--- src/rtl/serial_add_ctrl.sv ---
// Bit-serial WIDTH-bit adder: one smux1 full-adder cell reused LSB-first, one bit per clock.
// Optional signed-overflow output is built when SERIAL_ADD_OVF_EN is defined.
module smux1 (
    input  logic a,
    input  logic b,
    input  logic ci,
    output logic s,
    output logic co
);
    assign s  = a ^ b ^ ci;
    assign co = (a & b) | (ci & (a ^ b));
endmodule

module serial_add_ctrl #(
    parameter int WIDTH = 8
) (
    input  logic             clk,
    input  logic             rst_n,
    input  logic             start_valid,
    output logic             start_ready,
    input  logic [WIDTH-1:0] a,
    input  logic [WIDTH-1:0] b,
    input  logic             cin,
    output logic             result_valid,
    input  logic             result_ready,
    output logic [WIDTH-1:0] sum,
    output logic             cout,
`ifdef SERIAL_ADD_OVF_EN
    output logic             ovf,
`endif
    output logic             busy
);
    localparam int CW = $clog2(WIDTH + 1);

    typedef enum logic [1:0] {IDLE, RUN, DONE} state_t;

    state_t           state, state_nxt;
    logic [WIDTH-1:0] a_sh, b_sh, s_sh, s_nxt;
    logic             carry;
    logic [CW-1:0]    cnt;
    logic             fa_s, fa_co;
    logic             last, accept;

    smux1 u_fa (
        .a  (a_sh[0]),
        .b  (b_sh[0]),
        .ci (carry),
        .s  (fa_s),
        .co (fa_co)
    );

    assign last   = (cnt == CW'(WIDTH - 1));
    assign accept = start_valid && (state == IDLE);

    // New sum bit enters at the MSB so after WIDTH shifts bit 0 lands at the LSB.
    generate
        if (WIDTH == 1) begin : g_s1
            assign s_nxt = fa_s;
        end else begin : g_sn
            assign s_nxt = {fa_s, s_sh[WIDTH-1:1]};
        end
    endgenerate

    always_ff @(posedge clk) begin
        if (!rst_n) state <= IDLE;
        else        state <= state_nxt;
    end

    always_comb begin
        state_nxt = state;
        case (state)
            IDLE:    if (start_valid) state_nxt = RUN;
            RUN:     if (last)        state_nxt = DONE;
            DONE:    if (result_ready) state_nxt = IDLE;
            default: state_nxt = IDLE;
        endcase
    end

    always_comb begin
        start_ready  = (state == IDLE);
        result_valid = (state == DONE);
        busy         = (state == RUN) || (state == DONE);
    end

    always_ff @(posedge clk) begin
        if (!rst_n) begin
            a_sh  <= '0;
            b_sh  <= '0;
            s_sh  <= '0;
            carry <= 1'b0;
            cnt   <= '0;
            sum   <= '0;
            cout  <= 1'b0;
        end else if (accept) begin
            a_sh  <= a;
            b_sh  <= b;
            s_sh  <= '0;
            carry <= cin;
            cnt   <= '0;
        end else if (state == RUN) begin
            a_sh  <= a_sh >> 1;
            b_sh  <= b_sh >> 1;
            s_sh  <= s_nxt;
            carry <= fa_co;
            cnt   <= cnt + CW'(1);
            if (last) begin
                sum  <= s_nxt;
                cout <= fa_co;
            end
        end
    end

`ifdef SERIAL_ADD_OVF_EN
    // On the last bit, carry is the carry into the MSB and fa_co the carry out of it.
    always_ff @(posedge clk) begin
        if (!rst_n)                   ovf <= 1'b0;
        else if (state == RUN && last) ovf <= carry ^ fa_co;
    end
`endif
endmodule
--- config.mk ---
export PLATFORM = asap7
export DESIGN_NAME = serial_add_ctrl
export DESIGN_NICKNAME = d
export VERILOG_FILES = /design/src/rtl/serial_add_ctrl.sv
export SDC_FILE = /design/constraint.sdc
export NUM_CORES = 1
export LEC_CHECK = 0
export BUFFER_PORTS_ARGS = -buffer_cell BUFx4_ASAP7_75t_R
export CAP_MARGIN = 40
export CORE_UTILIZATION = 51
export CORNER = WC
export DETAILED_ROUTE_END_ITERATION = 8
export GPL_ROUTABILITY_DRIVEN = 0
export PLACE_DENSITY_LB_ADDON = 0.1
export SLEW_MARGIN = 20
export SYNTH_ARGS = -nofsm -noshare
export SYNTH_HDL_FRONTEND = slang
export SYNTH_HIERARCHICAL = 1
export SYNTH_MINIMUM_KEEP_SIZE = 0
export SYNTH_SLANG_ARGS = --single-unit
--- constraint.sdc ---
# times in ps, capacitances in fF
create_clock -name clk -period 361 [get_ports clk]
set_input_delay 54.15 -clock clk [delete_from_list [all_inputs] [get_ports clk]]
set_output_delay 54.15 -clock clk [all_outputs]
set_load 5 [all_outputs]
--- asap7_excerpts/config.mk ---
# Excerpt of asap7/config.mk
# A value set with ?= is a default, which the design's own settings replace.
export DONT_USE_CELLS          = *x1p*_ASAP7* *xp*_ASAP7*
export DONT_USE_CELLS          += SDF* ICG*
export PLACE_DENSITY ?= 0.60
export MIN_ROUTING_LAYER       ?= M2
export MIN_CLK_ROUTING_LAYER   ?= M4
export MAX_ROUTING_LAYER       ?= M7
--- asap7_excerpts/tech.lef ---
# Excerpt of asap7/lef/asap7_tech_1x_201209.lef
LAYER M2
  TYPE ROUTING ;
  DIRECTION HORIZONTAL ;
  WIDTH 0.018 ;
  PITCH 0.045 0.036 ;
END M2
LAYER M3
  TYPE ROUTING ;
  DIRECTION VERTICAL ;
  PITCH 0.036 ;
  WIDTH 0.018 ;
END M3
LAYER M4
  TYPE ROUTING ;
  DIRECTION HORIZONTAL ;
  PITCH 0.048 ;
  WIDTH 0.024 ;
END M4
LAYER M5
  TYPE ROUTING ;
  DIRECTION VERTICAL ;
  PITCH 0.048 ;
  WIDTH 0.024 ;
END M5
LAYER M6
  TYPE ROUTING ;
  DIRECTION HORIZONTAL ;
  PITCH 0.064 ;
  WIDTH 0.032 ;
END M6
LAYER M7
  TYPE ROUTING ;
  DIRECTION VERTICAL ;
  PITCH 0.064 ;
  WIDTH 0.032 ;
  TYPE ROUTING ;
  DIRECTION VERTICAL ;
END M7
# Excerpt of asap7/lef/asap7sc7p5t_28_R_1x_220121a.lef
SITE asap7sc7p5t
  CLASS CORE ;
  SIZE 0.054 BY 0.270 ;
END asap7sc7p5t
--- asap7_excerpts/setRC.tcl ---
# Excerpt of asap7/setRC.tcl
# kohm/um and fF/um, for estimates until the routed wires are extracted.
set_layer_rc -layer M2 -resistance 4.62311E-02 -capacitance 1.84542E-01
set_layer_rc -layer M3 -resistance 3.63251E-02 -capacitance 1.53955E-01
set_layer_rc -layer M4 -resistance 2.03083E-02 -capacitance 1.89434E-01
set_layer_rc -layer M5 -resistance 1.93005E-02 -capacitance 1.71593E-01
set_layer_rc -layer M6 -resistance 1.18619E-02 -capacitance 1.76146E-01
set_layer_rc -layer M7 -resistance 1.25311E-02 -capacitance 1.47030E-01
set_wire_rc -signal -resistance 3.23151E-02 -capacitance 1.73323E-01
set_wire_rc -clock -resistance 5.13971E-02 -capacitance 1.44549E-01
--- asap7_excerpts/cells.lib ---
/* Excerpt of the cell library that the flow read, with its values unchanged. It holds, for a
   selection of cell families, the type with the most total area after synthesis. It also covers
   part of the worst setup path after layout. Delay tables are given for some arcs of that path, cut
   to the rows and columns near its slews and loads. Units and nominal conditions, the same in each
   file, are given once. Other cells, attributes and tables are omitted. */
/* asap7/lib/NLDM/asap7sc7p5t_AO_RVT_SS_nldm_211120.lib.gz */
library (asap7sc7p5t_AO_RVT_SS_nldm_211120) {
  delay_model : table_lookup;
  capacitive_load_unit (1,ff);
  leakage_power_unit : "1pW";
  time_unit : "1ps";
  voltage_unit : "1V";
  nom_temperature : 100;
  nom_voltage : 0.63;
  operating_conditions (PVT_0P63V_100C) {
    process : 1;
    temperature : 100;
    voltage : 0.63;
  }
  cell (AO32x1_ASAP7_75t_R) {
    area : 0.11664;
    leakage_power () {
      value : 1602.66;
    }
    pin (Y) {
      direction : output;
      function : "(A1 * A2 * A3) + (B1 * B2)";
    }
    pin (A1) {
      direction : input;
      capacitance : 0.466978;
    }
    pin (A2) {
      direction : input;
      capacitance : 0.382854;
    }
    pin (A3) {
      direction : input;
      capacitance : 0.431154;
    }
    pin (B1) {
      direction : input;
      capacitance : 0.415392;
    }
    pin (B2) {
      direction : input;
      capacitance : 0.373094;
    }
  }
}
/* asap7/lib/NLDM/asap7sc7p5t_INVBUF_RVT_SS_nldm_220122.lib.gz */
library (asap7sc7p5t_INVBUF_RVT_SS_nldm_211120) {
  lu_table_template (delay_template_7x7_x1) {
    variable_1 : input_net_transition;
    variable_2 : total_output_net_capacitance;
  }
  cell (BUFx3_ASAP7_75t_R) {
    area : 0.08748;
    pin (Y) {
      direction : output;
      function : "A";
      timing () {
        related_pin : "A";
        timing_sense : positive_unate;
        timing_type : combinational;
        cell_fall (delay_template_7x7_x1) {
          index_1 ("40, 80");
          index_2 ("1.44, 2.88");
          values ( \
            "37.0392, 40.4033", \
            "47.6339, 51.3206" \
          );
        }
      }
    }
    pin (A) {
      direction : input;
      capacitance : 0.587707;
    }
  }
  cell (BUFx6f_ASAP7_75t_R) {
    area : 0.1458;
    pin (Y) {
      direction : output;
      function : "A";
      timing () {
        related_pin : "A";
        timing_sense : positive_unate;
        timing_type : combinational;
        cell_fall (delay_template_7x7_x1) {
          index_1 ("20, 40");
          index_2 ("2.88, 5.76");
          values ( \
            "28.8082, 32.1925", \
            "35.6888, 39.0962" \
          );
        }
      }
    }
    pin (A) {
      direction : input;
      capacitance : 1.11924;
    }
  }
  cell (INVx1_ASAP7_75t_R) {
    area : 0.04374;
    leakage_power () {
      value : 707.158;
    }
    pin (Y) {
      direction : output;
      function : "!A";
    }
    pin (A) {
      direction : input;
      capacitance : 0.578766;
    }
  }
}
/* asap7/lib/NLDM/asap7sc7p5t_OA_RVT_SS_nldm_211120.lib.gz */
library (asap7sc7p5t_OA_RVT_SS_nldm_211120) {
  cell (OA21x2_ASAP7_75t_R) {
    area : 0.10206;
    leakage_power () {
      value : 2495.68;
    }
    pin (Y) {
      direction : output;
      function : "(A1 * B) + (A2 * B)";
    }
    pin (A1) {
      direction : input;
      capacitance : 0.513005;
    }
    pin (A2) {
      direction : input;
      capacitance : 0.542924;
    }
    pin (B) {
      direction : input;
      capacitance : 0.531608;
    }
  }
}
/* asap7/lib/NLDM/asap7sc7p5t_SEQ_RVT_SS_nldm_220123.lib */
library (asap7sc7p5t_SEQ_RVT_SS_nldm_220123) {
  lu_table_template (delay_template_7x7) {
    variable_1 : input_net_transition;
    variable_2 : total_output_net_capacitance;
  }
  cell (DFFHQNx1_ASAP7_75t_R) {
    area : 0.2916;
    leakage_power () {
      value : 3148.24;
    }
    pin (QN) {
      direction : output;
      function : "IQN";
      timing () {
        related_pin : "CLK";
        timing_sense : non_unate;
        timing_type : rising_edge;
        cell_fall (delay_template_7x7) {
          index_1 ("20, 40, 80, 160");
          index_2 ("2.88, 5.76");
          values ( \
            "95.7604, 114.813", \
            "102.591, 121.647", \
            "113.216, 132.27", \
            "128.135, 147.19" \
          );
        }
      }
    }
    pin (CLK) {
      direction : input;
      capacitance : 0.446638;
    }
    pin (D) {
      direction : input;
      capacitance : 0.524726;
    }
    ff (IQN,IQNN) {
      clocked_on : "CLK";
      next_state : "!D";
    }
  }
}
/* asap7/lib/NLDM/asap7sc7p5t_SIMPLE_RVT_SS_nldm_211120.lib.gz */
library (asap7sc7p5t_SIMPLE_RVT_SS_nldm_211120) {
  lu_table_template (delay_template_7x7_x1) {
    variable_1 : input_net_transition;
    variable_2 : total_output_net_capacitance;
  }
  cell (NAND2x2_ASAP7_75t_R) {
    area : 0.1458;
    pin (Y) {
      direction : output;
      function : "(!A) + (!B)";
      timing () {
        related_pin : "B";
        timing_sense : negative_unate;
        timing_type : combinational;
        cell_rise (delay_template_7x7_x1) {
          index_1 ("10, 20");
          index_2 ("2.88, 5.76");
          values ( \
            "19.1879, 28.5666", \
            "22.496, 32.0957" \
          );
        }
      }
    }
    pin (A) {
      direction : input;
      capacitance : 1.79122;
    }
    pin (B) {
      direction : input;
      capacitance : 1.91095;
    }
  }
}
-- The excerpt's cells in the synthesized netlist
- instances and area (library cell ; number ; area (µm²)):
    DFFHQNx1 ; 39 ; 11.372
    OA21x2 ; 19 ; 1.939
    AO32x1 ; 15 ; 1.750
    INVx1 ; 38 ; 1.662
    BUFx6f ; 10 ; 1.458
    BUFx3 ; 1 ; 0.087
    other types (16) ; 96 ; 9.244
    total ; 218 ; 27.512

-- Worst setup path after layout, arc by arc
With extracted wires. A load is pins plus wire; the timer also models wire resistance, so a delay can differ from the table's value at that load.
- kind: register -> output
- clock arrival at the launching flip-flop: 77.7 ps
- arcs (library cell ; timing arc ; edge in and out ; input wire delay (ps) ; input transition (ps) ; output load (fF) ; cell delay (ps)):
    DFFHQNx1 ; CLK -> QN ; rise -> fall ; 0.0 ; 54.4 ; 4.13 ; 114.6
    BUFx3 ; A -> Y ; fall -> fall ; 0.2 ; 68.9 ; 2.51 ; 47.3
    NAND2x2 ; B -> Y ; fall -> rise ; 0.2 ; 18.3 ; 2.92 ; 21.9
    NAND2x1 ; B -> Y ; rise -> fall ; 0.3 ; 36.5 ; 1.34 ; 21.0
    BUFx6f ; A -> Y ; fall -> fall ; 0.1 ; 23.1 ; 5.18 ; 32.3
- arrival: 316.3 ps
- required time: 306.9 ps
- slack: -9.5 ps

==> flow_summary.yaml <==
sta:
  finClkSkew_ps: 8.57
  layout_min_cycle_time_ps: 370
  max_slew_margin_pct: 55.6
  setup_viol_count_final: 3
  worstMarginPinSlew_ps: 142
  whs_ps: 16.3
  postLayoutSetupSlackWorst_ps: -9.46
  grt_setup_unrepaired: "true"
  timing.final.crit_share_pct: 103
  fmax_ghz: 2.70
  finalHoldViolCount: 0
  maxSlewViolCount: 0
routing:
  via_count: 1794
  drt.antenna.violating_nets: 0
  drt_wl_total_microns: 437
  detailedRoute.firstPassIterationCount: 2
  via_per_inst: 6.19
  drc: 0
  routedWlPerCell_microns: 1.51
  drtIter0Drc: 46
synth:
  yosysTopAreaCell: "DFFHQNx1"
  yosys_register_bits: 39
  yosysMostFrequentCell: "DFFHQNx1"
  async_set_or_reset_register_ratio_after_synthesis_pct: 0
  synth_comb_area_leader: "compound AO/OA/AOI/OAI gates"
  post_synth_main_area_contributors: "DFFHQNx1, OA21x2, OA211x2"
  post_synth_num_cell_types: 22
  netlist_area_sq_um: 27.5
  adder_cell_fraction_of_synth_area_pct: 0.742
  post_synth_inst_count: 218
  synthesis.area_per_instance_sq_um: 0.126
  synth-simple-area-share_pct: 17.3
  complex_gate_fraction_of_the_synthesized_area_pct: 21.9
  synth_warnings: 33
  postSynth.topFlopCell: "DFFHQNx1"
  post-synth-top-area-fraction_pct: 41.3
  synth-xor-area-share_pct: 0.583
  mappedNetlistNets: 240
  yosysSeqAreaShare_pct: 41.3
  ys_top_cells_by_count: "DFFHQNx1, INVx1, BUFx2, OA21x2"
clock_tree:
  clkLatencyLatePin_ps: 80
  clock_sinks: 39
  cts_max_level: 2
  clk_pin_slew_ps: 54
  cts_buffers: 5
  ctsLongestPathBuffers: 2
  tritoncts: "done"
  clockRootBuffer: "BUFx2"
pwr:
  ir_worst_vdd_mv: 1.68
  p_leak_uw: 0.416
  p_per_area_mw_per_mm2: 6250
final_layout:
  area_of_all_sequential_standard_cells_sq_um: 11.4
  drive_above_1_share_pct: 42.4
  nFillCells: 287
  syn2layout_area_growth_pct: 13.0
  design.final.nets: 259
  total_area_of_multi_input_combinational_cells_sq_um: 11.3
  n_antenna_cell: 0
outcome:
  failed_checks: "negative setup slack"
  status: "complete, but fails checks"
floorplan:
  die_h_microns: 9.34
  die-width_microns: 9.34
  num_io_pins: 33
  initial_utilization_pct: 53.8
  placementRows: 26
  placeableCoreArea_sq_um: 51.2
  fp.dieArea_sq_um: 87.3
setup_path:
  timing.critical_path.slowest_cell_delay_ps: 115
  critical_path_required_ps: 307
  path_class: "reg2out"
  worst_setup_path_end_kind: "output port"
  timing.critical_path.from_type: "flop"
  cp_slowest_cell: "DFFHQNx1"
  critPathArrivalTime_ps: 316
  highest_fanout_seen_on_the_critical_path: 5
  timing.critical_path.cells: "BUFx3 -> NAND2x2 -> NAND2x1 -> BUFx6f"
grt:
  grt_pass1_wl_microns: 747
  grt_max_degree: 29
  overflow: 0
  global_route.usage.total_pct: 6.53
  first_global_vias: 1788
worst_hold_path:
  hold_path_class: "in2reg"
placed_design:
  preCtsSetupSlack_ps: 17.0
  post_detailed_placement_half_perimeter_wirelength_microns: 305
  port_buffers: 32
job:
  cap_viol_max_count: 0
[path summary, 6_finish.rpt]
kind,depth (start not counted),from,slack (ps),end
worst max-delay path,4,state[0],-9,busy
worst min-delay path,3,result_ready,16,state[1]
worst max register to register,5,state[0],5,cnt[3]
worst min register to register,2,cnt[2],95,cnt[2]
[state kept, by name (all words and copies together), names as in the netlist]
| signal | flops |
|---|---|
| a_sh | 8 |
| state | 2 |
| cnt | 4 |
| carry | 1 |
| cout | 1 |
| sum | 8 |
| s_sh | 7 |
| b_sh | 8 |
[power breakdown]
| part | internal [uW] | total, uW | switching (uW) |
|---|---|---|---|
| clock | 25.1 | 58.1 | 33.0 |
| combinational | 14.7 | 28.4 | 13.4 |
| sequential | 105 | 108 | 2.47 |
[per-stage QoR]
| step | utilization [%] | std cells | total power [uW] | area (sq um) | setup TNS (ps) |
|---|---|---|---|---|---|
| finish | 60.7 | 290 | 194 | 31.1 | -12.6 |
| detailed placement | 58.0 | 278 | 139 | 29.7 | 0 |
| global route | 60.7 | 290 | 200 | 31.1 | -53.7 |
| floorplan | - | 218 | 133 | 27.5 | 0 |
| global placement | 58.0 | 278 | 139 | 29.7 | 0 |
| CTS | 60.0 | 288 | 193 | 30.7 | -41.6 |
[logic make-up (layout without fill, tap and decap cells)]
| logic type | count (synthesis) | count (layout) |
|---|---|---|
| flops | 39 | 39 |
| compound gates | 53 | 53 |
| xor+xnor | 1 | 1 |
| fa+ha+maj | 1 | 1 |
| simple gates | 53 | 53 |
| buf+inv | 71 | 91 |
[placed cells by master (no fill, tap or decap), drive strengths merged]
cell     n
OR2      1
OA211   16
INV     41
AND3     6
OR5      1
XNOR2    1
AOI211   2
OR4      3
DFFHQN  39
AO32    15
NAND2   15
BUF     50
AOI21    1
AND2     3
OR3      8
FA       1
NOR2    16
OA21    19
[per-layer routing]
| metal | vias to the layer above | global-route usage (%) | share of wire (%) | wire length (microns) |
|---|---|---|---|---|
| M3 | 82 | 11.9 | 47 | 206 |
| M7 | - | 0 | 0 | 0 |
| M4 | 22 | 3.19 | 9.2 | 40 |
| M5 | 0 | 2.30 | 3.7 | 16 |
| M2 | 947 | 14.6 | 40 | 174 |
| M6 | 0 | 0 | 0 | 0 |
| M1 | 743 | - | - | - |
[critical path, delay by kind of cell, from the launching register on]
family                 cells  cell delay [ps]
buffers and inverters      2               80
AND/OR/NAND/NOR            2               43
flip-flops                 1              115
[area by class of cell]
class,instances,share of cell area (%)
inverters,40,5.96
clock buffers,7,2.20
flip-flops and latches,39,36.6
well taps,52,4.88
clock inverters,1,0.235
multi-input cells,108,36.4
repair buffers,43,13.7
[timing repair]
item	in CTS	in global routing
setup endpoints to repair	3	3
hold buffers	0	0
pin swaps	0	1
gates cloned	0	0
setup buffers	2	2
resized for setup	4	8
Power figures use the tool's default switching activity.
